Note: the PDK is modified. The flow below ran on IHP SG13G2 with a modified .lib file, in which the cells' delays, pin capacitances and power were randomly rescaled. The results are therefore not those of the original IHP SG13G2. The other PDK files (.lef, .gds, wire RC) are unchanged.

File: config.mk
export PLATFORM = ihp-sg13g2
export DESIGN_NAME = bus_datapath_flat
export DESIGN_NICKNAME = d
export VERILOG_FILES = /design/src/rtl/bus_datapath_pkg.sv /design/src/rtl/bus_datapath_if.sv /design/src/rtl/bus_datapath_alu.sv /design/src/rtl/bus_datapath.sv /design/src/flat_wrapper.sv
export SDC_FILE = /design/constraint.sdc
export NUM_CORES = 1
export LEC_CHECK = 0
export BUFFER_PORTS_ARGS = -buffer_cell sg13g2_buf_1
export CELL_PAD_IN_SITES_DETAIL_PLACEMENT = 1
export CELL_PAD_IN_SITES_GLOBAL_PLACEMENT = 2
export CORE_MARGIN = 22
export CORE_UTILIZATION = 39
export CTS_CLUSTER_SIZE = 4
export DETAILED_ROUTE_END_ITERATION = 8
export HOLD_SLACK_MARGIN = 0.08
export LIB_FILES = /design/modified/sg13g2_stdcell_typ_1p20V_25C.lib
export PLACE_DENSITY = 0.85
export SKIP_LAST_GASP = 1
export SYNTH_ARGS = -nofsm -noshare
export SYNTH_HDL_FRONTEND = slang
export SYNTH_SLANG_ARGS = --single-unit
File: constraint.sdc
create_clock -name clk -period 4.6 [get_ports clk]
set_input_delay 0.69 -clock clk [delete_from_list [all_inputs] [get_ports clk]]
set_output_delay 0.69 -clock clk [all_outputs]
set_load 0.05 [all_outputs]
File: src/rtl/bus_datapath_pkg.sv
`default_nettype none
// ============================================================================
// Module  : bus_datapath_pkg
// Brief   : Shared constants and types for the bus datapath: bus source /
//           register indices, ALU opcodes and the memory FSM state type.
// Rev     : 1.0  initial release
// ============================================================================
package bus_datapath_pkg;

    localparam int c_num_src   = 14;

    localparam int c_idx_ac    = 0;
    localparam int c_idx_l     = 1;
    localparam int c_idx_x     = 2;
    localparam int c_idx_cp    = 3;
    localparam int c_idx_j     = 4;
    localparam int c_idx_t     = 5;
    localparam int c_idx_h     = 6;
    localparam int c_idx_w     = 7;
    localparam int c_idx_k     = 8;
    localparam int c_idx_count = 9;
    localparam int c_idx_mar   = 10;
    localparam int c_idx_mdr   = 11;
    localparam int c_idx_pc    = 12;
    localparam int c_idx_ir    = 13;

    localparam logic [2:0] c_alu_pass = 3'd0;
    localparam logic [2:0] c_alu_add  = 3'd1;
    localparam logic [2:0] c_alu_sub  = 3'd2;
    localparam logic [2:0] c_alu_inc  = 3'd3;
    localparam logic [2:0] c_alu_dec  = 3'd4;
    localparam logic [2:0] c_alu_and  = 3'd5;
    localparam logic [2:0] c_alu_or   = 3'd6;
    localparam logic [2:0] c_alu_shl  = 3'd7;

    typedef enum logic [1:0] {
        MS_IDLE = 2'd0,
        MS_REQ  = 2'd1,
        MS_WAIT = 2'd2,
        MS_DONE = 2'd3
    } mem_state_e;

endpackage
`default_nettype wire

File: src/rtl/bus_datapath_if.sv
`default_nettype none
// ============================================================================
// Module  : bus_datapath_if
// Brief   : Data-memory request/acknowledge bus between datapath and DRAM.
// Rev     : 1.0  initial release
// ============================================================================
interface bus_datapath_if #(
    parameter int DW = 16,
    parameter int AW = 16
);
    logic          dram_req;
    logic          dram_we;
    logic [AW-1:0] dram_addr;
    logic [DW-1:0] dram_wdata;
    logic [DW-1:0] dram_rdata;
    logic          dram_ack;

    modport master (
        output dram_req, dram_we, dram_addr, dram_wdata,
        input  dram_rdata, dram_ack
    );

    modport slave (
        input  dram_req, dram_we, dram_addr, dram_wdata,
        output dram_rdata, dram_ack
    );
endinterface
`default_nettype wire

File: src/rtl/bus_datapath_alu.sv
`default_nettype none
// ============================================================================
// Module  : dp_alu
// Brief   : Combinational accumulator ALU, all results modulo 2^DW.
// Rev     : 1.0  initial release
// ============================================================================
module dp_alu
    import bus_datapath_pkg::*;
#(
    parameter int DW = 16
) (
    input  wire logic [DW-1:0] i_ac,
    input  wire logic [DW-1:0] i_bus,
    input  wire logic [2:0]    i_alu_op,
    output logic      [DW-1:0] o_result
);

    always_comb begin
        o_result = i_bus;
        case (i_alu_op)
            c_alu_pass: o_result = i_bus;
            c_alu_add:  o_result = i_ac + i_bus;
            c_alu_sub:  o_result = i_ac - i_bus;
            c_alu_inc:  o_result = i_ac + DW'(1);
            c_alu_dec:  o_result = i_ac - DW'(1);
            c_alu_and:  o_result = i_ac & i_bus;
            c_alu_or:   o_result = i_ac | i_bus;
            c_alu_shl:  o_result = {i_ac[DW-2:0], 1'b0};
            default:    o_result = i_bus;
        endcase
    end

endmodule
`default_nettype wire

File: src/rtl/bus_datapath.sv
`default_nettype none
// ============================================================================
// Module  : bus_datapath
// Brief   : Single-bus register datapath with accumulator ALU, PC/IR and a
//           four-state data-memory transaction engine.
// Rev     : 1.0  initial release
// ============================================================================
module bus_datapath
    import bus_datapath_pkg::*;
#(
    parameter int DW = 16,
    parameter int AW = 16
) (
    input  wire logic          clk,
    input  wire logic          reset,
    input  wire logic [13:0]   bus_rd,
    input  wire logic [13:0]   reg_wr,
    input  wire logic [2:0]    alu_op,
    input  wire logic          alu_mux,
    input  wire logic          ac_reset,
    input  wire logic          pc_inc,
    input  wire logic          iram_read,
    input  wire logic          dram_read,
    input  wire logic          dram_write,
    output logic      [AW-1:0] iram_addr,
    input  wire logic [23:0]   iram_data,
    output logic      [23:0]   ir_out,
    output logic               neg_flag,
    output logic               mem_busy,
    output logic               mem_done,
    output logic               bus_err,
    bus_datapath_if.master     dram
);

    logic [DW-1:0] r_ac;
    logic [DW-1:0] r_gen [1:9];
    logic [AW-1:0] r_mar;
    logic [DW-1:0] r_mdr;
    logic [AW-1:0] r_pc;
    logic [23:0]   r_ir;
    logic          r_neg;
    logic          r_bus_err;
    logic [AW-1:0] r_addr;
    logic [DW-1:0] r_wdata;
    logic          r_op_write;
    mem_state_e    r_state;
    mem_state_e    w_state_next;

    logic [DW-1:0] w_src [0:13];
    logic [DW-1:0] w_bus;
    logic          w_bus_fault;
    logic [DW-1:0] w_mar_dw;
    logic [DW-1:0] w_pc_dw;
    logic [DW-1:0] w_ir_dw;
    logic [AW-1:0] w_bus_aw;
    logic [DW-1:0] w_alu_y;
    logic [DW-1:0] w_ac_next;
    logic          w_start;
    logic          w_req_out;
    logic          w_busy;
    logic          w_done;
    logic          w_rd_complete;
    logic          w_mem_err;
    logic          w_unused;

    assign w_unused = reg_wr[c_idx_ir];

    // Width adaption between the DW-wide bus and the AW-wide address registers
    generate
        if (AW == DW) begin : g_aw_eq
            assign w_mar_dw = r_mar;
            assign w_pc_dw  = r_pc;
            assign w_bus_aw = w_bus;
        end else if (AW > DW) begin : g_aw_wide
            assign w_mar_dw = r_mar[DW-1:0];
            assign w_pc_dw  = r_pc[DW-1:0];
            assign w_bus_aw = {{(AW-DW){1'b0}}, w_bus};
        end else begin : g_aw_narrow
            assign w_mar_dw = {{(DW-AW){1'b0}}, r_mar};
            assign w_pc_dw  = {{(DW-AW){1'b0}}, r_pc};
            assign w_bus_aw = w_bus[AW-1:0];
        end

        if (DW == 24) begin : g_ir_eq
            assign w_ir_dw = r_ir;
        end else if (DW < 24) begin : g_ir_slice
            assign w_ir_dw = r_ir[DW-1:0];
        end else begin : g_ir_ext
            assign w_ir_dw = {{(DW-24){1'b0}}, r_ir};
        end
    endgenerate

    always_comb begin
        w_src[c_idx_ac] = r_ac;
        for (int i = 1; i <= 9; i++) begin
            w_src[i] = r_gen[i];
        end
        w_src[c_idx_mar] = w_mar_dw;
        w_src[c_idx_mdr] = r_mdr;
        w_src[c_idx_pc]  = w_pc_dw;
        w_src[c_idx_ir]  = w_ir_dw;
    end

    // A non-one-hot select drives zero rather than an OR of sources
    always_comb begin
        w_bus_fault = !$onehot(bus_rd);
        w_bus       = '0;
        if (!w_bus_fault) begin
            for (int i = 0; i < c_num_src; i++) begin
                if (bus_rd[i]) w_bus = w_bus | w_src[i];
            end
        end
    end

    dp_alu #(.DW(DW)) u_alu (
        .i_ac     (r_ac),
        .i_bus    (w_bus),
        .i_alu_op (alu_op),
        .o_result (w_alu_y)
    );

    assign w_ac_next = alu_mux ? w_alu_y : w_bus;

    always_ff @(posedge clk) begin
        if (reset || ac_reset) begin
            r_ac  <= '0;
            r_neg <= 1'b0;
        end else if (reg_wr[c_idx_ac]) begin
            r_ac  <= w_ac_next;
            r_neg <= w_ac_next[DW-1];
        end
    end

    always_ff @(posedge clk) begin
        if (reset) begin
            for (int i = 1; i <= 9; i++) r_gen[i] <= '0;
            r_mar <= '0;
            r_pc  <= '0;
            r_ir  <= '0;
        end else begin
            for (int i = 1; i <= 9; i++) begin
                if (reg_wr[i]) r_gen[i] <= w_bus;
            end
            if (reg_wr[c_idx_mar]) r_mar <= w_bus_aw;
            if (reg_wr[c_idx_pc])  r_pc  <= w_bus_aw;
            else if (pc_inc)       r_pc  <= r_pc + AW'(1);
            if (iram_read)         r_ir  <= iram_data;
        end
    end

    // Memory read data takes precedence over a bus load in the same cycle
    always_ff @(posedge clk) begin
        if (reset)                  r_mdr <= '0;
        else if (w_rd_complete)     r_mdr <= dram.dram_rdata;
        else if (reg_wr[c_idx_mdr]) r_mdr <= w_bus;
    end

    always_ff @(posedge clk) begin
        if (reset) r_state <= MS_IDLE;
        else       r_state <= w_state_next;
    end

    always_comb begin
        w_state_next  = r_state;
        w_start       = 1'b0;
        w_req_out     = 1'b0;
        w_busy        = 1'b1;
        w_done        = 1'b0;
        w_rd_complete = 1'b0;
        w_mem_err     = dram_read || dram_write;
        case (r_state)
            MS_IDLE: begin
                w_busy    = 1'b0;
                w_mem_err = dram_read && dram_write;
                if (dram_read || dram_write) begin
                    w_start      = 1'b1;
                    w_state_next = MS_REQ;
                end
            end
            MS_REQ: begin
                w_req_out    = 1'b1;
                w_state_next = MS_WAIT;
            end
            MS_WAIT: begin
                if (dram.dram_ack) begin
                    w_rd_complete = !r_op_write;
                    w_state_next  = MS_DONE;
                end
            end
            MS_DONE: begin
                w_done       = 1'b1;
                w_state_next = MS_IDLE;
            end
            default: w_state_next = MS_IDLE;
        endcase
    end

    always_ff @(posedge clk) begin
        if (reset) begin
            r_addr     <= '0;
            r_wdata    <= '0;
            r_op_write <= 1'b0;
        end else if (w_start) begin
            r_addr     <= r_mar;
            r_op_write <= dram_write;
            if (dram_write) r_wdata <= r_mdr;
        end
    end

    always_ff @(posedge clk) begin
        if (reset) r_bus_err <= 1'b0;
        else       r_bus_err <= r_bus_err | w_bus_fault | w_mem_err;
    end

    assign dram.dram_req   = w_req_out;
    assign dram.dram_we    = w_req_out && r_op_write;
    assign dram.dram_addr  = r_addr;
    assign dram.dram_wdata = r_wdata;

    assign iram_addr = r_pc;
    assign ir_out    = r_ir;
    assign neg_flag  = r_neg;
    assign mem_busy  = w_busy;
    assign mem_done  = w_done;
    assign bus_err   = r_bus_err;

endmodule
`default_nettype wire

File: src/flat_wrapper.sv
// flat-port wrapper written by rule: the top's interface ports become plain ports
module bus_datapath_flat import bus_datapath_pkg::*;
#(
    parameter int DW = 16,
    parameter int AW = 16
)
  (clk, reset, bus_rd, reg_wr, alu_op, alu_mux, ac_reset, pc_inc, iram_read, dram_read, dram_write, iram_addr, iram_data, ir_out, neg_flag, mem_busy, mem_done, bus_err, dram_dram_req, dram_dram_we, dram_dram_addr, dram_dram_wdata, dram_dram_rdata, dram_dram_ack);
  bus_datapath_if #(.DW(DW), .AW(AW)) dram_i ();
  input  wire logic clk;
  input  wire logic reset;
  input  wire logic [13:0] bus_rd;
  input  wire logic [13:0] reg_wr;
  input  wire logic [2:0] alu_op;
  input  wire logic alu_mux;
  input  wire logic ac_reset;
  input  wire logic pc_inc;
  input  wire logic iram_read;
  input  wire logic dram_read;
  input  wire logic dram_write;
  output logic      [AW-1:0] iram_addr;
  input  wire logic [23:0] iram_data;
  output logic      [23:0] ir_out;
  output logic neg_flag;
  output logic mem_busy;
  output logic mem_done;
  output logic bus_err;
  output wire logic [$bits(dram_i.dram_req)-1:0] dram_dram_req;
  output wire logic [$bits(dram_i.dram_we)-1:0] dram_dram_we;
  output wire logic [$bits(dram_i.dram_addr)-1:0] dram_dram_addr;
  output wire logic [$bits(dram_i.dram_wdata)-1:0] dram_dram_wdata;
  input wire logic [$bits(dram_i.dram_rdata)-1:0] dram_dram_rdata;
  input wire logic [$bits(dram_i.dram_ack)-1:0] dram_dram_ack;
  assign dram_dram_req = dram_i.dram_req;
  assign dram_dram_we = dram_i.dram_we;
  assign dram_dram_addr = dram_i.dram_addr;
  assign dram_dram_wdata = dram_i.dram_wdata;
  assign dram_i.dram_rdata = dram_dram_rdata;
  assign dram_i.dram_ack = dram_dram_ack;
  bus_datapath #(.DW(DW), .AW(AW)) u_core (.clk(clk), .reset(reset), .bus_rd(bus_rd), .reg_wr(reg_wr), .alu_op(alu_op), .alu_mux(alu_mux), .ac_reset(ac_reset), .pc_inc(pc_inc), .iram_read(iram_read), .dram_read(dram_read), .dram_write(dram_write), .iram_addr(iram_addr), .iram_data(iram_data), .ir_out(ir_out), .neg_flag(neg_flag), .mem_busy(mem_busy), .mem_done(mem_done), .bus_err(bus_err), .dram(dram_i));
endmodule
File: ihp-sg13g2_excerpts/config.mk
# From ihp-sg13g2/config.mk (excerpt)
# The design's config.mk overrides what is set with ?=.
export DONT_USE_CELLS += \
sg13g2_lgcp_1 \
sg13g2_sighold \
sg13g2_slgcp_1 \
sg13g2_dfrbp_2
export MIN_ROUTING_LAYER    ?= Metal2
export MAX_ROUTING_LAYER    ?= Metal5
File: ihp-sg13g2_excerpts/tech.lef
# From ihp-sg13g2/lef/sg13g2_tech.lef (excerpt)
LAYER Metal1
  TYPE ROUTING ;
  DIRECTION HORIZONTAL ;
  PITCH 0.42 ;
  WIDTH 0.16 ;
END Metal1
LAYER Metal2
  TYPE ROUTING ;
  DIRECTION VERTICAL ;
  PITCH 0.48 ;
  WIDTH 0.20 ;
END Metal2
LAYER Metal3
  TYPE ROUTING ;
  DIRECTION HORIZONTAL ;
  PITCH 0.42 ;
  WIDTH 0.20 ;
END Metal3
LAYER Metal4
  TYPE ROUTING ;
  DIRECTION VERTICAL ;
  PITCH 0.48 ;
  WIDTH 0.20 ;
END Metal4
LAYER Metal5
  TYPE ROUTING ;
  DIRECTION HORIZONTAL ;
  PITCH 0.42 ;
  WIDTH 0.20 ;
END Metal5
# From ihp-sg13g2/lef/sg13g2_stdcell.lef (excerpt)
SITE CoreSite
  CLASS CORE ;
  SIZE 0.48 BY 3.78 ;
END CoreSite
File: ihp-sg13g2_excerpts/setRC.tcl
# From ihp-sg13g2/setRC.tcl (excerpt)
# kohm/um and pF/um, for estimates until the routed wires are extracted.
set_layer_rc -layer Metal2 -resistance 2.53519E-03 -capacitance 1.69121E-04
set_layer_rc -layer Metal3 -resistance 1.54329E-03 -capacitance 1.82832E-04
set_layer_rc -layer Metal4 -resistance 6.31424E-04 -capacitance 1.66454E-04
set_layer_rc -layer Metal5 -resistance 6.84051E-04 -capacitance 8.57431E-05
set_wire_rc -signal -resistance 2.07259E-03 -capacitance 1.73072E-04
set_wire_rc -clock -resistance 2.48603E-03 -capacitance 1.44812E-04
File: ihp-sg13g2_excerpts/modified/cells.lib
/* modified .lib: these are not the original PDK's values */
/* Excerpt of the modified library that the flow read. It holds, for a selection of cell families,
   the type with the most total area after synthesis of run 1. Some cells of the worst setup path
   after layout of run 1 are included. Delay tables are given for some arcs of that path, cut to the
   rows and columns near its slews and loads. Of an arc's conditions, only those that set its delay
   on the path are kept. Further tables are examples, with their first few index points only. Other
   cells, attributes and tables are omitted. */
/* /design/modified/sg13g2_stdcell_typ_1p20V_25C.lib (modified) */
library (sg13g2_stdcell_typ_1p20V_25C) {
  delay_model : table_lookup;
  capacitive_load_unit (1,pf);
  leakage_power_unit : "1pW";
  time_unit : "1ns";
  voltage_unit : "1V";
  nom_voltage : 1.2;
  power_lut_template (POWER_7x7ds1) {
    variable_1 : input_transition_time;
    variable_2 : total_output_net_capacitance;
  }
  lu_table_template (TIMING_DELAY_7x7ds1) {
    variable_1 : input_net_transition;
    variable_2 : total_output_net_capacitance;
  }
  power_lut_template (passive_POWER_7x1ds1) {
    variable_1 : input_transition_time;
  }
  cell (sg13g2_a21o_1) {
    area : 12.7008;
    pin (X) {
      direction : "output";
      function : "((A1*A2)+B1)";
      max_capacitance : 0.3;
      timing () {
        related_pin : "A1";
        timing_sense : positive_unate;
        timing_type : combinational;
        when : "!B1";
        cell_fall (TIMING_DELAY_7x7ds1) {
          index_1 ("0.0966, 0.174, 0.3294");
          index_2 ("0.001, 0.0234, 0.039");
          values ( \
            "0.152392, 0.232788, 0.277644", \
            "0.177504, 0.260101, 0.305299", \
            "0.214067, 0.301237, 0.347015" \
          );
        }
      }
    }
    pin (A1) {
      direction : "input";
      capacitance : 0.00304369;
      rise_capacitance : 0.00303518;
      fall_capacitance : 0.00305221;
    }
    pin (A2) {
      direction : "input";
      capacitance : 0.00314422;
      rise_capacitance : 0.00319356;
      fall_capacitance : 0.00309487;
    }
    pin (B1) {
      direction : "input";
      capacitance : 0.00294743;
      rise_capacitance : 0.00301948;
      fall_capacitance : 0.00287539;
    }
  }
  cell (sg13g2_a21oi_1) {
    area : 9.072;
    cell_leakage_power : 89.2921;
    pin (Y) {
      direction : "output";
      function : "!((A1*A2)+B1)";
      max_capacitance : 0.3;
      internal_power () {
        related_pin : "B1";
        rise_power (POWER_7x7ds1) {
          index_1 ("0.0186, 0.0966");
          index_2 ("0.001, 0.0234");
          values ( \
            "0.00220478, 0.00264468", \
            "0.00214634, 0.00240001" \
          );
        }
      }
    }
    pin (A1) {
      direction : "input";
      capacitance : 0.00337559;
      rise_capacitance : 0.00334423;
      fall_capacitance : 0.00340695;
    }
    pin (A2) {
      direction : "input";
      capacitance : 0.00341543;
      rise_capacitance : 0.00346732;
      fall_capacitance : 0.00336354;
    }
    pin (B1) {
      direction : "input";
      capacitance : 0.00322368;
      rise_capacitance : 0.00330266;
      fall_capacitance : 0.00314472;
    }
  }
  cell (sg13g2_and2_1) {
    area : 9.072;
    cell_leakage_power : 96.327;
    pin (X) {
      direction : "output";
      function : "(A*B)";
      max_capacitance : 0.3;
      timing () {
        related_pin : "A";
        timing_sense : positive_unate;
        timing_type : combinational;
        cell_rise (TIMING_DELAY_7x7ds1) {
          index_1 ("0.0186, 0.0966, 0.174");
          index_2 ("0.001, 0.0234");
          values ( \
            "0.0895016, 0.182361", \
            "0.132958, 0.227131", \
            "0.161475, 0.256763" \
          );
        }
      }
    }
    pin (A) {
      direction : "input";
      capacitance : 0.00292394;
      rise_capacitance : 0.00292603;
      fall_capacitance : 0.00292185;
    }
    pin (B) {
      direction : "input";
      capacitance : 0.00291654;
      rise_capacitance : 0.00297792;
      fall_capacitance : 0.00285515;
    }
  }
  cell (sg13g2_buf_1) {
    area : 7.2576;
    cell_leakage_power : 154.444;
    pin (X) {
      direction : "output";
      function : "A";
      max_capacitance : 0.3;
      timing () {
        related_pin : "A";
        timing_sense : positive_unate;
        timing_type : combinational;
        cell_rise (TIMING_DELAY_7x7ds1) {
          index_1 ("0.0186, 0.0966, 0.174, 0.3294, 0.6408");
          index_2 ("0.001, 0.0234, 0.039, 0.0648");
          values ( \
            "0.0437368, 0.101477, 0.139824, 0.203121", \
            "0.0730174, 0.131321, 0.16973, 0.232927", \
            "0.0913334, 0.150286, 0.188622, 0.251926", \
            "0.116959, 0.17838, 0.216644, 0.279661", \
            "0.151409, 0.219127, 0.257063, 0.320001" \
          );
        }
      }
    }
    pin (A) {
      direction : "input";
      capacitance : 0.00217285;
      rise_capacitance : 0.00220102;
      fall_capacitance : 0.00214469;
    }
  }
  cell (sg13g2_dfrbpq_1) {
    area : 48.9888;
    cell_leakage_power : 449.254;
    pin (Q) {
      direction : "output";
      function : "IQ";
      max_capacitance : 0.3;
      timing () {
        related_pin : "CLK";
        timing_sense : non_unate;
        timing_type : rising_edge;
        cell_rise (TIMING_DELAY_7x7ds1) {
          index_1 ("0.0186, 0.0966");
          index_2 ("0.001, 0.0234");
          values ( \
            "0.239157, 0.338981", \
            "0.296641, 0.397344" \
          );
        }
      }
    }
    pin (CLK) {
      direction : "input";
      capacitance : 0.00312974;
      rise_capacitance : 0.00335537;
      fall_capacitance : 0.0028665;
      internal_power () {
        rise_power (passive_POWER_7x1ds1) {
          index_1 ("0.0186, 0.0966");
          values ( \
            "0.0128143, 0.0123662" \
          );
        }
      }
    }
    pin (D) {
      direction : "input";
      capacitance : 0.00160417;
      rise_capacitance : 0.00159277;
      fall_capacitance : 0.00161558;
    }
    pin (RESET_B) {
      direction : "input";
      capacitance : 0.00574793;
      rise_capacitance : 0.00575915;
      fall_capacitance : 0.00573857;
    }
    ff (IQ,IQN) {
      clear : "RESET_B'";
      clocked_on : "CLK";
      next_state : "D";
    }
  }
  cell (sg13g2_inv_1) {
    area : 5.4432;
    cell_leakage_power : 47.2524;
    pin (Y) {
      direction : "output";
      function : "!(A)";
      max_capacitance : 0.3;
      timing () {
        related_pin : "A";
        timing_sense : negative_unate;
        timing_type : combinational;
        cell_rise (TIMING_DELAY_7x7ds1) {
          index_1 ("0.0186, 0.0966");
          index_2 ("0.001, 0.0234, 0.039");
          values ( \
            "0.0302301, 0.124798, 0.188361", \
            "0.0585551, 0.187247, 0.253343" \
          );
        }
      }
    }
    pin (A) {
      direction : "input";
      capacitance : 0.00220794;
      rise_capacitance : 0.00224778;
      fall_capacitance : 0.0021681;
    }
  }
  cell (sg13g2_mux2_1) {
    area : 18.144;
    cell_leakage_power : 347.338;
    pin (X) {
      direction : "output";
      function : "(!S*A0)+(S*A1)";
      max_capacitance : 0.3;
      timing () {
        related_pin : "A0";
        timing_sense : positive_unate;
        timing_type : combinational;
        cell_rise (TIMING_DELAY_7x7ds1) {
          index_1 ("0.0186, 0.0966");
          index_2 ("0.001, 0.0234, 0.039");
          values ( \
            "0.074652, 0.141382, 0.183326", \
            "0.108209, 0.175254, 0.217289" \
          );
        }
      }
    }
    pin (A0) {
      direction : "input";
      capacitance : 0.00239127;
      rise_capacitance : 0.00242779;
      fall_capacitance : 0.00235475;
    }
    pin (A1) {
      direction : "input";
      capacitance : 0.00248076;
      rise_capacitance : 0.00251713;
      fall_capacitance : 0.0024444;
    }
    pin (S) {
      direction : "input";
      capacitance : 0.00434327;
      rise_capacitance : 0.00438307;
      fall_capacitance : 0.00430347;
    }
  }
  cell (sg13g2_nand2_1) {
    area : 7.2576;
    cell_leakage_power : 95.8698;
    pin (Y) {
      direction : "output";
      function : "!(A*B)";
      max_capacitance : 0.3;
    }
    pin (A) {
      direction : "input";
      capacitance : 0.00303023;
      rise_capacitance : 0.00307402;
      fall_capacitance : 0.00298643;
    }
    pin (B) {
      direction : "input";
      capacitance : 0.00312703;
      rise_capacitance : 0.00325083;
      fall_capacitance : 0.00300321;
    }
  }
  cell (sg13g2_nand3_1) {
    area : 9.072;
    pin (Y) {
      direction : "output";
      function : "!(A*B*C)";
      max_capacitance : 0.3;
      timing () {
        related_pin : "C";
        timing_sense : negative_unate;
        timing_type : combinational;
        cell_fall (TIMING_DELAY_7x7ds1) {
          index_1 ("0.0186, 0.0966");
          index_2 ("0.001, 0.0234, 0.039");
          values ( \
            "0.0857267, 0.28877, 0.428165", \
            "0.124339, 0.335645, 0.475787" \
          );
        }
      }
    }
    pin (A) {
      direction : "input";
      capacitance : 0.00302376;
      rise_capacitance : 0.00306153;
      fall_capacitance : 0.00298599;
    }
    pin (B) {
      direction : "input";
      capacitance : 0.00315996;
      rise_capacitance : 0.00327066;
      fall_capacitance : 0.00304927;
    }
    pin (C) {
      direction : "input";
      capacitance : 0.00312813;
      rise_capacitance : 0.00325526;
      fall_capacitance : 0.00300099;
    }
  }
  cell (sg13g2_nand3b_1) {
    area : 12.7008;
    pin (Y) {
      direction : "output";
      function : "!(!A_N*B*C)";
      max_capacitance : 0.3;
      timing () {
        related_pin : "C";
        timing_sense : negative_unate;
        timing_type : combinational;
        cell_fall (TIMING_DELAY_7x7ds1) {
          index_1 ("0.0186, 0.0966");
          index_2 ("0.001, 0.0234");
          values ( \
            "0.0903521, 0.294467", \
            "0.127833, 0.340427" \
          );
        }
      }
    }
    pin (A_N) {
      direction : "input";
      capacitance : 0.00233369;
      rise_capacitance : 0.00236515;
      fall_capacitance : 0.00230222;
    }
    pin (B) {
      direction : "input";
      capacitance : 0.00312174;
      rise_capacitance : 0.00323273;
      fall_capacitance : 0.00301075;
    }
    pin (C) {
      direction : "input";
      capacitance : 0.00313933;
      rise_capacitance : 0.00326671;
      fall_capacitance : 0.00301196;
    }
  }
  cell (sg13g2_nand4_1) {
    area : 10.8864;
    pin (Y) {
      direction : "output";
      function : "!(A*B*C*D)";
      max_capacitance : 0.3;
      timing () {
        related_pin : "C";
        timing_sense : negative_unate;
        timing_type : combinational;
        cell_fall (TIMING_DELAY_7x7ds1) {
          index_1 ("0.0186, 0.0966, 0.174");
          index_2 ("0.001, 0.0234");
          values ( \
            "0.118785, 0.385671", \
            "0.15726, 0.430653", \
            "0.184144, 0.469755" \
          );
        }
      }
    }
    pin (A) {
      direction : "input";
      capacitance : 0.00301458;
      rise_capacitance : 0.00304759;
      fall_capacitance : 0.00298156;
    }
    pin (B) {
      direction : "input";
      capacitance : 0.00316086;
      rise_capacitance : 0.00326233;
      fall_capacitance : 0.00305937;
    }
    pin (C) {
      direction : "input";
      capacitance : 0.00318052;
      rise_capacitance : 0.00329534;
      fall_capacitance : 0.00306571;
    }
    pin (D) {
      direction : "input";
      capacitance : 0.00314931;
      rise_capacitance : 0.00327733;
      fall_capacitance : 0.00302129;
    }
  }
  cell (sg13g2_nor2_1) {
    area : 7.2576;
    cell_leakage_power : 78.7773;
    pin (Y) {
      direction : "output";
      function : "!(A+B)";
      max_capacitance : 0.3;
      timing () {
        related_pin : "A";
        timing_sense : negative_unate;
        timing_type : combinational;
        cell_rise (TIMING_DELAY_7x7ds1) {
          index_1 ("0.0186, 0.0966, 0.174");
          index_2 ("0.001, 0.0234");
          values ( \
            "0.0356557, 0.146979", \
            "0.055769, 0.173434", \
            "0.0666978, 0.196517" \
          );
        }
      }
      internal_power () {
        related_pin : "B";
        rise_power (POWER_7x7ds1) {
          index_1 ("0.0186, 0.0966, 0.174");
          index_2 ("0.001, 0.0234, 0.039");
          values ( \
            "0.0029629, 0.00351708, 0.00352041", \
            "0.00285225, 0.00318111, 0.00322822", \
            "0.00305664, 0.00315177, 0.00317702" \
          );
        }
      }
    }
    pin (A) {
      direction : "input";
      capacitance : 0.00231092;
      rise_capacitance : 0.00228926;
      fall_capacitance : 0.00233258;
    }
    pin (B) {
      direction : "input";
      capacitance : 0.00221849;
      rise_capacitance : 0.00227451;
      fall_capacitance : 0.00216246;
    }
  }
  cell (sg13g2_o21ai_1) {
    area : 9.072;
    cell_leakage_power : 144.37;
    pin (Y) {
      direction : "output";
      function : "!((A1+A2)*B1)";
      max_capacitance : 0.3;
      timing () {
        related_pin : "A2";
        timing_sense : negative_unate;
        timing_type : combinational;
        cell_fall (TIMING_DELAY_7x7ds1) {
          index_1 ("0.0186, 0.0966, 0.174, 0.3294, 0.6408, 1.263");
          index_2 ("0.001, 0.0234");
          values ( \
            "0.0530852, 0.180459", \
            "0.0844636, 0.2278", \
            "0.101616, 0.26683", \
            "0.121907, 0.329682", \
            "0.142972, 0.424482", \
            "0.161168, 0.556837" \
          );
        }
      }
    }
    pin (A1) {
      direction : "input";
      capacitance : 0.00289953;
      rise_capacitance : 0.00297919;
      fall_capacitance : 0.00281987;
    }
    pin (A2) {
      direction : "input";
      capacitance : 0.00287292;
      rise_capacitance : 0.00303368;
      fall_capacitance : 0.00271215;
    }
    pin (B1) {
      direction : "input";
      capacitance : 0.00276028;
      rise_capacitance : 0.00283767;
      fall_capacitance : 0.00268289;
    }
  }
  cell (sg13g2_or4_1) {
    area : 14.5152;
    cell_leakage_power : 95.5639;
    pin (X) {
      direction : "output";
      function : "(A+B+C+D)";
      max_capacitance : 0.3;
      timing () {
        related_pin : "A";
        timing_sense : positive_unate;
        timing_type : combinational;
        cell_rise (TIMING_DELAY_7x7ds1) {
          index_1 ("0.0186, 0.0966, 0.174");
          index_2 ("0.001, 0.0234, 0.039");
          values ( \
            "0.070252, 0.142679, 0.188631", \
            "0.115055, 0.187323, 0.233291", \
            "0.146015, 0.219567, 0.265367" \
          );
        }
      }
    }
    pin (A) {
      direction : "input";
      capacitance : 0.00274312;
      rise_capacitance : 0.00275708;
      fall_capacitance : 0.00272916;
    }
    pin (B) {
      direction : "input";
      capacitance : 0.00264698;
      rise_capacitance : 0.00268419;
      fall_capacitance : 0.00260978;
    }
    pin (C) {
      direction : "input";
      capacitance : 0.00261225;
      rise_capacitance : 0.00266629;
      fall_capacitance : 0.00255823;
    }
    pin (D) {
      direction : "input";
      capacitance : 0.00252523;
      rise_capacitance : 0.00263576;
      fall_capacitance : 0.00241469;
    }
  }
  cell (sg13g2_tiehi) {
    area : 7.2576;
    cell_leakage_power : 50.5175;
    pin (L_HI) {
      direction : "output";
      function : "1";
    }
  }
  cell (sg13g2_xnor2_1) {
    area : 14.5152;
    cell_leakage_power : 270.726;
    pin (Y) {
      direction : "output";
      function : "!(A^B)";
      max_capacitance : 0.3;
      timing () {
        related_pin : "B";
        timing_sense : positive_unate;
        timing_type : combinational;
        when : "A";
        cell_rise (TIMING_DELAY_7x7ds1) {
          index_1 ("0.0186, 0.0966, 0.174, 0.3294");
          index_2 ("0.001, 0.0234");
          values ( \
            "0.082367, 0.163224", \
            "0.121401, 0.204081", \
            "0.147232, 0.230994", \
            "0.183718, 0.270502" \
          );
        }
      }
    }
    pin (A) {
      direction : "input";
      capacitance : 0.00489096;
      rise_capacitance : 0.00491983;
      fall_capacitance : 0.00486208;
    }
    pin (B) {
      direction : "input";
      capacitance : 0.00442683;
      rise_capacitance : 0.00444536;
      fall_capacitance : 0.0044083;
    }
  }
}
Results with the modified .lib:
======== After elaboration in Yosys (flattened, before gate mapping) ========
Memories as Yosys holds them, arrays and structs flattened.
Index checks and enable logic that the tools add are counted.
Widths: inputs -> output; s select.
storage, ports and cells
  register bits ........................... 125
  bits in writable memories ............... 144
  logic and storage cells ................. 164
  memories ................................ 1
  input port bits ......................... 80
memory list
  name          words  width  read ports  clocked after Yosys merged registers in  wr ports  line                source
  u_core.r_gen  9      16     9           0                                        9         bus_datapath.sv:36  logic [DW-1:0] r_gen [1:9];
cells by class
  add/sub/neg operators ................... 18
  reductions and logical operators ........ 12
  equal/unequal tests ..................... 13
  bitwise logic cells ..................... 26
  multiplexer cells ....................... 83
operators with widths
  cell                   count
  $mux 16                42
  $or 16x16->16          14
  $pmux 16 s8            1
  $mux 1                 37
  $add 16x1->16 const B  2
  $add 4x4->4            6
  $add 16x16->16         1
  $and 16x16->16         1
  $sub 16x1->16 const B  1
  $sub 16x16->16         1
  $add 1x1->2            7
  $eq 3x3->1 const B     4
  $or 1x1->1             11
  $pmux 2 s4             1
  $eq 3x2->1 const B     2
  $eq 2x2->1 const B     2
  $eq 4x1->1 const B     1
  $mux 2                 2
  $reduce_and 2->1       2
  $reduce_bool 2->1      2
  $eq 3x1->1 const B     1
  $logic_not 3->1        1
  $eq 2x1->1 const B     1
  $logic_and 1x1->1      2
  5 further kinds        7

======== Longest topological paths before layout ========
Gate-level depths: netlist of run 1.
  depth in word-level cells ............... 48
  depth in mapped cells ................... 23

======== Cells and area by module ========
A second synthesis of run 1 with hierarchy kept.
second synthesis, totals
  cell total of the unflattened synthesis .. 1695
  area, all modules ....................... 27504.7 µm²
by module, submodules not included
  module        area each (µm²)  cells each  times used
  bus_datapath  23700.8          1345        1
  dp_alu        3803.9           350         1

======== Worst setup path after synthesis of run 1 ========
No wires, ideal clock.
  path type ............................... input to register
  from .................................... input bus_rd[6]
  to ...................................... register u_core.r_neg (netlist: u_core.neg_flag)
  required time ........................... 4372 ps
  stages on the path ...................... 22
  setup slack ............................. 743 ps
  data arrival time ....................... 3629 ps
  buffers on the path ..................... 7
  cells stage by stage .................... buf_16 xor2_1 xnor2_1 nand3_1 buf_4 mux2_2 buf_8 nand4_1 buf_4 a221oi_1 a221oi_1 or4_1 buf_4 a221oi_1 buf_2 o21ai_1 a22oi_1 or3_1 buf_8 nand3b_1 nand4_1 nand4_1
between the ends
  word-level cells in the longest chain between the ends .. 26
  elaborated cells between the ends (all ways) .. 34
ends and longest elaborated chain
  element                                       line                    source
  start: declaration                            flat_wrapper.sv:11      input wire logic [13:0] bus_rd;
  $mux 16                                       bus_datapath.sv:110     if (bus_rd[i]) w_bus = w_bus | w_src[i];
  $mux 16                                       bus_datapath.sv:108     if (!w_bus_fault) begin
  $or 16x16->16                                 bus_datapath.sv:110
  $mux 16                                       bus_datapath.sv:110
  $mux 16                                       bus_datapath.sv:108
  $or 16x16->16                                 bus_datapath.sv:110
  $mux 16                                       bus_datapath.sv:110
  $mux 16                                       bus_datapath.sv:108
  (+10 left out)                                -
  $mux 16                                       bus_datapath.sv:110
  $mux 16                                       bus_datapath.sv:108
  $or 16x16->16                                 bus_datapath.sv:110
  $mux 16                                       bus_datapath.sv:110
  $mux 16 (*)                                   bus_datapath.sv:108
  $sub 16x16->16, or another cell as far along  bus_datapath_alu.sv:23  c_alu_sub: o_result = i_ac - i_bus;
  $pmux 16 s8                                   bus_datapath_alu.sv:20  case (i_alu_op)
  $mux 16 (*)                                   bus_datapath.sv:122     assign w_ac_next = alu_mux ? w_alu_y : w_bus;
  end signal: assignment                        bus_datapath.sv:130     r_neg <= w_ac_next[DW-1];
  end: declaration                              bus_datapath.sv:41      logic r_neg;
Mark *: on every way between the ends. The rest lies on a longest branch, timed or not. The select of a mux whose other input is x is not followed.
A chain may end at the register's enable or synchronous reset.

======== Worst setup path in the final report of run 1 ========
  from .................................... input bus_rd[2]
  to ...................................... register u_core.r_ac[14]
between the ends
  word-level cells in the longest chain between the ends .. 38
  elaborated cells between the ends (all ways) .. 46
ends and longest elaborated chain
  element                                       line                    source
  $mux 16                                       bus_datapath.sv:110
  $mux 16                                       bus_datapath.sv:108
  $or 16x16->16                                 bus_datapath.sv:110
  $mux 16                                       bus_datapath.sv:110
  $mux 16                                       bus_datapath.sv:108
  $or 16x16->16                                 bus_datapath.sv:110
  $mux 16                                       bus_datapath.sv:110
  $mux 16                                       bus_datapath.sv:108
  (+22 left out)                                -
  $mux 16                                       bus_datapath.sv:110
  $mux 16                                       bus_datapath.sv:108
  $or 16x16->16                                 bus_datapath.sv:110
  $mux 16                                       bus_datapath.sv:110
  $mux 16 (*)                                   bus_datapath.sv:108
  $sub 16x16->16, or another cell as far along  bus_datapath_alu.sv:23
  $pmux 16 s8                                   bus_datapath_alu.sv:20
  $mux 16 (*)                                   bus_datapath.sv:122
  end signal: assignment                        bus_datapath.sv:129     r_ac <= w_ac_next;
  end: declaration                              bus_datapath.sv:35      logic [DW-1:0] r_ac;
Marked as above.

======== Use of the excerpt's cells after synthesis of run 1 ========
instances and area
  library cell                   count  area (µm²)
  dfrbpq_1                       268    13129.0
  a21oi_1                        298    2703.5
  nor2_1                         293    2126.5
  buf_1                          205    1487.8
  nand2_1                        148    1074.1
  o21ai_1                        91     825.6
  xnor2_1                        35     508.0
  nand4_1                        22     239.5
  nand3_1                        24     217.7
  and2_1                         22     199.6
  inv_1                          34     185.1
  a21o_1                         10     127.0
  mux2_1                         5      90.7
  nand3b_1                       7      88.9
  or4_1                          5      72.6
  tiehi                          1      7.3
  types not in the excerpt (23)  531    5974.9
  all cells                      1999   29057.7

======== Cell delays on the worst setup path of the routed design of run 1 ========
Extracted parasitics: loads include the wires, and delays are computed at the effective capacitance, not at the whole load.
launch
  path type ............................... input to register
  input arrival ........................... 0.6900 ns
arcs
  library cell  arc      edges         input wire delay (ns)  input slew (ns)  output load (pF)  arc delay (ns)
  buf_1         A to X   rise to rise  0.0000                 0.0001           0.0466            0.1498
  buf_1         A to X   rise to rise  0.0015                 0.1714           0.0232            0.1489
  xor2_1        B to X   rise to rise  0.0003                 0.0896           0.0096            0.1860
  xnor2_1       B to Y   rise to rise  0.0001                 0.1376           0.0076            0.1598
  buf_1         A to X   rise to rise  0.0001                 0.1279           0.0211            0.1330
  a21o_1        A2 to X  rise to rise  0.0002                 0.0830           0.0087            0.1708
  nand3_1       C to Y   rise to fall  0.0001                 0.0674           0.0159            0.2480
  buf_1         A to X   fall to fall  0.0004                 0.2334           0.0314            0.1698
  a221oi_1      C1 to Y  fall to rise  0.0005                 0.0921           0.0249            0.3366
  o21ai_1       A2 to Y  rise to fall  0.0004                 0.4544           0.0088            0.2125
  a21oi_2       A2 to Y  fall to rise  0.0001                 0.1679           0.0076            0.1440
  o21ai_1       A2 to Y  rise to fall  0.0001                 0.0919           0.0168            0.1826
  a21o_1        A1 to X  fall to fall  0.0002                 0.2086           0.0109            0.2226
  a22oi_1       A2 to Y  fall to rise  0.0001                 0.0643           0.0086            0.1549
  a21o_1        A2 to X  rise to rise  0.0001                 0.1364           0.0048            0.1782
  nand4_1       C to Y   rise to fall  0.0000                 0.0490           0.0189            0.3487
  nand3b_1      C to Y   fall to rise  0.0003                 0.4039           0.0093            0.2445
  buf_1         A to X   rise to rise  0.0001                 0.1854           0.0104            0.1178
  a21o_1        A2 to X  rise to rise  0.0001                 0.0482           0.0046            0.1358
  nand3b_1      C to Y   rise to fall  0.0000                 0.0436           0.0020            0.1117
end of the path
  data arrival time ....................... 4.4504 ns
  required time ........................... 4.7381 ns
  setup slack ............................. 0.2877 ns

Results with the modified .lib:
==> impl_metrics.json, run 1 <==
{
  "core_sq_mm": 0.0742,
  "postCtsHoldBufs": 0,
  "crit_required_ps": 4740,
  "metal2_length_um": 45100,
  "antennaDiodeCount": 0,
  "min_path_cells": 2,
  "synth_flop_cell": "dfrbpq_1",
  "synthesis.area_sq_mm": 0.0291,
  "fp-row-count": 72,
  "io_pins": 158,
  "dieArea_sq_mm": 0.100,
  "drcViolationCount": 0,
  "synth_compound_area_share_pct": 19.3,
  "crit_slowest_cell": "nand4_1",
  "tightestPinTransition_ps": 500,
  "die_w_um": 317,
  "start_util_pct": 39.2,
  "min_period_over_period_pct": 93.7,
  "setup-violations-final": 0,
  "reg2reg_depth": 16,
  "violations": "fanout limit",
  "synth_common_cells": "a21oi_1 (298), nor2_1 (293), dfrbpq_1 (268)",
  "nets": 2626,
  "synth-seq-cells": 268,
  "synth_comb_area_leader": "simple AND/OR/NAND/NOR gates",
  "num_vias": 15700,
  "pre_cts_slack_ps": 1.91,
  "root_buffer": "buf_8",
  "synth_top_area_cell": "dfrbpq_1",
  "postLayoutCoreUtil_pct": 48.8,
  "fmax_mhz": 232,
  "drtAntennaViolNets": 0,
  "tap_cells": 0,
  "r2r_end": "u_core.r_ac[14]$_SDFFE_PP0P_",
  "min_period_ps": 4310,
  "fin_setup_tns_ps": 0,
  "grt_pass1_vias": 16000,
  "cts_sinks": 268,
  "grt_antenna_before_repair": 0,
  "start_kind": "input pin",
  "cp-end-kind": "register",
  "skew_ps": 6.23,
  "synth_xor_area_share_pct": 2.70,
  "synthSimpleGateAreaFrac_pct": 23.6,
  "grt_max_degree": 17,
  "synth.area.top_cells": "dfrbpq_1 (45%), a21oi_1 (9.3%), nor2_1 (7.3%)",
  "cts_tree": "done",
  "outcome": "complete, but fails checks",
  "leakagePower_nw": 2130,
  "rsz0062_at_grt": "no",
  "yosys.cell_types.count": 39,
  "r2r_setup_slack_ps": 640,
  "path_cells": "buf_1 > buf_1 > xor2_1 > xnor2_1 > buf_1 > a21o_1 > nand3_1 > buf_1 > a221oi_1 > o21ai_1 > a21oi_2 > o21ai_1 > a21o_1 > a22oi_1 > a21o_1 > nand4_1 > nand3b_1 > buf_1 > a21o_1 > nand3b_1",
  "clkLatencyLatePin_ps": 340,
  "vias_per_cell": 6.15,
  "drt_iter0_drc": 978,
  "whs_endpoint": "u_core.bus_err$_SDFF_PP0_",
  "grt_usage_pct": 10.9,
  "vdd_ir_drop_max_v": 0.00329,
  "fill_cells": 5262,
  "crit_top_cell": "buf_1",
  "cts_resized": 0,
  "critPathBufInv": 5,
  "setup_slack_ps": 288,
  "postCtsSetupBuffers": 0,
  "hp-class": "register to register",
  "cp_max_fo": 8,
  "synthCells": 1999,
  "ys_seq_area_share_pct": 45.2,
  "synthToLayoutAreaGrowth_pct": 24.7,
  "synthMuxAreaShare_pct": 0.381,
  "cts.htree.levels": 4,
  "critical_path.top_delay_family": "compound AO/OA/AOI/OAI gates",
  "drv_slew": 0,
  "path_class": "input pin to register",
  "drv_fanout": 1,
  "worstPathArrival_ps": 4450,
  "power_density_mw_per_mm2": 240,
  "wire_per_inst_um": 33.4,
  "grt.overflow.total": 0,
  "timing.rr.start": "u_core.ir_out[0]$_SDFFE_PP0P_",
  "numCtsBuffers": 84,
  "clk_pin_slew_ps": 20,
  "synth.most_common_cell": "a21oi_1",
  "cts_buffer_depth": 3,
  "final_layout_size_suffix_gt1_share_pct": 4.58,
  "slew_headroom_pct": 80.0,
  "hold_violations": 0,
  "cpPeakStageDelay_ps": 350,
  "netlist.area_leader.share_pct": 45.2,
  "routed_wl_um": 85300,
  "port_buffers": 156,
  "fp.dieH_um": 317,
  "drtPass1Iterations": 4,
  "gp_congestion": 0.510,
  "wl_metal4_um": 4940,
  "route.metal3.wl_um": 35300,
  "ys.warnings.count": 3,
  "grt_pass1_wl_um": 126000,
  "hold_start": "u_core.bus_err$_SDFF_PP0_",
  "drv_cap": 0,
  "dp_hpwl_um": 67400,
  "synth_area_per_cell_sq_um": 14.5
}
## sequential cells by signal (all words and copies together) (netlist names)
name / flops
u_core.r_state: 2
u_core.iram_addr: 16
u_core.dram.dram_addr: 16
u_core.r_gen: 144
u_core.neg_flag: 1
u_core.bus_err: 1
u_core.r_op_write: 1
u_core.dram.dram_wdata: 16
u_core.r_ac: 15
u_core.ir_out: 24
u_core.r_mdr: 16
u_core.r_mar: 16
## where the power goes
| part | total [mW] | switching, mW | internal [mW] |
|---|---|---|---|
| Clock | 4.45 | 1.08 | 3.37 |
| Sequential | 3.74 | 0.0258 | 3.71 |
| Combinational | 0.527 | 0.349 | 0.178 |
| Total | 8.71 | 1.45 | 7.26 |
## cell families after synthesis
group,count (synthesis)
simple gates,816
mux,6
flops,268
xor+xnor,54
other cells,1
buf+inv,285
compound gates,569
## layout by cell type (no fill, tap or decap), types with 8 or more instances in the layout
cell and instances:
inv_1 34, nor3_1 32, buf_16 96, and2_1 22, tiehi 268, o21ai_1 91, nor2_1 293, nand2_1 148
and4_1 9, a21o_1 10, nand4_1 22, xnor2_1 35, dfrbpq_1 268, a22oi_1 141, a221oi_1 26, xor2_1 19
nand3_1 24, a21oi_1 298, buf_1 438, nor2b_1 186, nor4_1 8, nand2b_1 34
## stage by stage
stage / hold WS, ps / std cells / power, mW / area, sq um
2_1_floorplan: 420 / 2266 / 4.14 / 31000
3_3_place_gp: 430 / 2460 / 4.26 / 31900
3_5_place_dp: 434 / 2460 / 4.28 / 31900
4_1_cts: 443 / 2557 / 8.72 / 36200
5_1_grt: 472 / 2557 / 8.89 / 36200
6_report: 433 / 2557 / 8.71 / 36200
## worst min-delay path: stages (launching register included)
cell	delay (ps)
dfrbpq_1	260
nor3_1	90
nor2_1	30
## per-layer routing
layer   track usage, %  vias to the layer above  part of all wire (%)
Metal1               -                     7830                     -
Metal2            28.0                     7359                    53
Metal3            16.3                      531                    41
Metal4           0.601                        8                   5.8
Metal5               0                        -                 0.032
## area by class of cell
class,instances,area [sq um],share of cell area [%]
multi-input combinational,1445,13400,36.8
sequential,268,13100,36.2
clock buffer,97,4380,12.1
timing repair buffer,445,3250,8.98
tie,268,1950,5.37
inverter,34,185,0.511
## worst max-delay path by stage
stage                     startpoint                            to  cells past startpoint  slack [ps]
after floorplan            bus_rd[6]  u_core.neg_flag$_SDFFE_PP0P_                     22         740
after global placement     bus_rd[2]  u_core.r_ac[14]$_SDFFE_PP0P_                     20         100
after detailed placement   bus_rd[2]  u_core.r_ac[14]$_SDFFE_PP0P_                     20           2
after CTS                  bus_rd[2]  u_core.r_ac[14]$_SDFFE_PP0P_                     20         380
after global routing       bus_rd[2]  u_core.r_ac[13]$_SDFFE_PP0P_                     20          20
final                      bus_rd[2]  u_core.r_ac[14]$_SDFFE_PP0P_                     20         290
Power figures use the tool's default switching activity.
==> inputs of run 2 (changes only) <==
--- a/config.mk
+++ b/config.mk
@@ -8,7 +8,7 @@
 export BUFFER_PORTS_ARGS = -buffer_cell sg13g2_buf_1
 export CELL_PAD_IN_SITES_DETAIL_PLACEMENT = 1
 export CELL_PAD_IN_SITES_GLOBAL_PLACEMENT = 2
-export CORE_MARGIN = 22
+export CORE_MARGIN = 35
 export CORE_UTILIZATION = 39
 export CTS_CLUSTER_SIZE = 4
 export DETAILED_ROUTE_END_ITERATION = 8
@@ -16,6 +16,7 @@
 export LIB_FILES = /design/modified/sg13g2_stdcell_typ_1p20V_25C.lib
 export PLACE_DENSITY = 0.85
 export SKIP_LAST_GASP = 1
+export SLEW_MARGIN = 10
 export SYNTH_ARGS = -nofsm -noshare
 export SYNTH_HDL_FRONTEND = slang
 export SYNTH_SLANG_ARGS = --single-unit
==> constraint.sdc (replaced) <==
create_clock -name clk -period 4.6 [get_ports clk]
set_input_delay 0.69 -clock clk [delete_from_list [all_inputs] [get_ports clk]]
set_output_delay 0.69 -clock clk [all_outputs]
set_load 0.01 [all_outputs]
Results with the modified .lib:
==> impl_metrics.json, run 2 (synthesized netlist as in run 1, its figures left out) <==
{
  "wire_per_inst_um": 35.0,
  "min_period_over_period_pct": 92.3,
  "clk_pin_slew_ps": 20,
  "grt_pass1_vias": 16000,
  "dpl.cell_count": 2429,
  "setup-violations-final": 0,
  "worstPathArrival_ps": 4360,
  "dieArea_sq_mm": 0.118,
  "largest_register": "u_core.r_gen",
  "route.metal3.wl_um": 37600,
  "gp_congestion": 0.509,
  "power_switching_mw": 1.46,
  "min_period_ps": 4250,
  "crit_required_ps": 4710,
  "drtPass1Iterations": 5,
  "combPwrFrac_pct": 5.7,
  "slew_headroom_pct": 78.0,
  "vias_per_cell": 6.19,
  "path_class": "input pin to register",
  "grt_pass1_wl_um": 129000,
  "dpl-instance-area_sq_mm": 0.0316,
  "violations": "fanout limit",
  "fp-row-count": 71,
  "drtAntennaViolNets": 0,
  "fp.dieH_um": 343,
  "fin_cells": 2529,
  "grt_max_degree": 17,
  "power_density_mw_per_mm2": 242,
  "cts_tree": "done",
  "crit_slowest_cell": "a221oi_1",
  "cts_sinks": 268,
  "vdd_ir_drop_max_v": 0.00825,
  "rsz0062_at_grt": "no",
  "cts_resized": 0,
  "routed_wl_um": 88500,
  "metal2_length_um": 46500,
  "fmax_mhz": 235,
  "cpPeakStageDelay_ps": 340,
  "p_sw_share_pct": 16.7,
  "clkLatencyLatePin_ps": 350,
  "start_util_pct": 39.7,
  "grt.overflow.total": 0,
  "synthToLayoutAreaGrowth_pct": 24.0,
  "leakagePower_nw": 2100,
  "wl_metal4_um": 4300,
  "drt_iter0_drc": 967,
  "numCtsBuffers": 84,
  "crit_top_cell": "buf_1",
  "p_seq_share_pct": 42.9,
  "hp-class": "register to register",
  "path_cells": "buf_1 > xor2_1 > xnor2_1 > nand3_1 > buf_1 > mux2_2 > buf_1 > nand3b_1 > xor2_1 > a221oi_1 > a21oi_1 > a221oi_1 > o21ai_1 > a22oi_1 > or3_1 > nand3b_1 > nand4_1 > nand4_1",
  "hold_start": "u_core.bus_err$_SDFF_PP0_",
  "timing.rr.start": "u_core.ir_out[0]$_SDFFE_PP0P_",
  "skew_ps": 14.5,
  "tap_cells": 0,
  "final_layout_size_suffix_gt1_share_pct": 4.63,
  "cp-end-kind": "register",
  "final_area_sq_mm": 0.0360,
  "root_buffer": "buf_8",
  "io_pins": 158,
  "final_common_cell": "buf_1",
  "die_w_um": 343,
  "fill_cells": 5101,
  "drv_cap": 0,
  "num_vias": 15700,
  "cts.htree.levels": 4,
  "internal_power_mw": 7.25,
  "cp_max_fo": 8,
  "power.share.clock_pct": 51.4,
  "grt_usage_pct": 9.67,
  "dp_hpwl_um": 69500,
  "drv_slew": 0,
  "drv_fanout": 1,
  "cts_buffer_depth": 3,
  "largest_reg_flops": 144,
  "outcome": "complete, but fails checks",
  "antennaDiodeCount": 0,
  "drcViolationCount": 0,
  "startpoint": "bus_rd[2]",
  "grt_antenna_before_repair": 1,
  "tightestPinTransition_ps": 553,
  "final_cell_mix": "buf_1 (410), a21oi_1 (298), nor2_1 (293)",
  "nets": 2598,
  "core_sq_mm": 0.0732,
  "port_buffers": 156,
  "start_kind": "input pin",
  "hold_violations": 0,
  "highest_layer": "Metal5"
}
## run 2: cell type report
type                    count  area, sq um  area share (%)
tie cells                 268         1950            5.40
repair buffers            417         3040            8.44
inverters                  34          185           0.514
multi-input cells        1445        13400            37.1
clock buffers              97         4380            12.2
flip-flops and latches    268        13100            36.4
## run 2: metal layers
metal / GRT usage, % / vias to the layer above
Metal5: 0 / -
Metal4: 0.624 / 16
Metal3: 14.9 / 484
Metal2: 24.1 / 7379
Metal1: - / 7777
## run 2: power by group through the flow
stage | clock network, mW | registers, mW | logic (mW)
5_1_grt | 4.59 | 3.74 | 0.545
3_5_place_dp | 0 | 3.76 | 0.481
3_3_place_gp | 0 | 3.76 | 0.468
4_1_cts | 4.47 | 3.74 | 0.485
2_1_floorplan | 0 | 3.74 | 0.370
6_report | 4.47 | 3.74 | 0.494
## run 2: repair_timing
action | 4_1_cts | 5_1_grt
setup buffers | 0 | 3
hold buffers | 0 | 0
endpoints found under the setup margin | 0 | 3
## run 2: final timing paths
check	to	cells after the start	slack [ps]
min	u_core.bus_err$_SDFF_PP0_	2	450
min reg2reg	u_core.bus_err$_SDFF_PP0_	2	450
max reg2reg	u_core.neg_flag$_SDFFE_PP0P_	16	480
max	u_core.neg_flag$_SDFFE_PP0P_	18	350
## run 2: per-stage QoR
stage / TNS (ps) / utilization, % / setup slack, ps / total power, mW / hold WS, ps
final: 0 / 49.2 / 352 / 8.71 / 445
after global routing: 0 / 49.2 / 88.5 / 8.88 / 471
after CTS: 0 / 49.2 / 239 / 8.70 / 447
after detailed placement: -332 / 43.2 / -132 / 4.24 / 439
after global placement: 0 / 43.2 / 48.9 / 4.23 / 435
after floorplan: 0 / - / 743 / 4.11 / 420
## run 2: worst max-delay path, delay by kind of cell
kind                   cells  cell delay [ps]
buffers and inverters      3              450
XOR/XNOR                   3              690
AND/OR/NAND/NOR            6             1070
AO/OA/AOI/OAI              5             1250
multiplexers               1              200
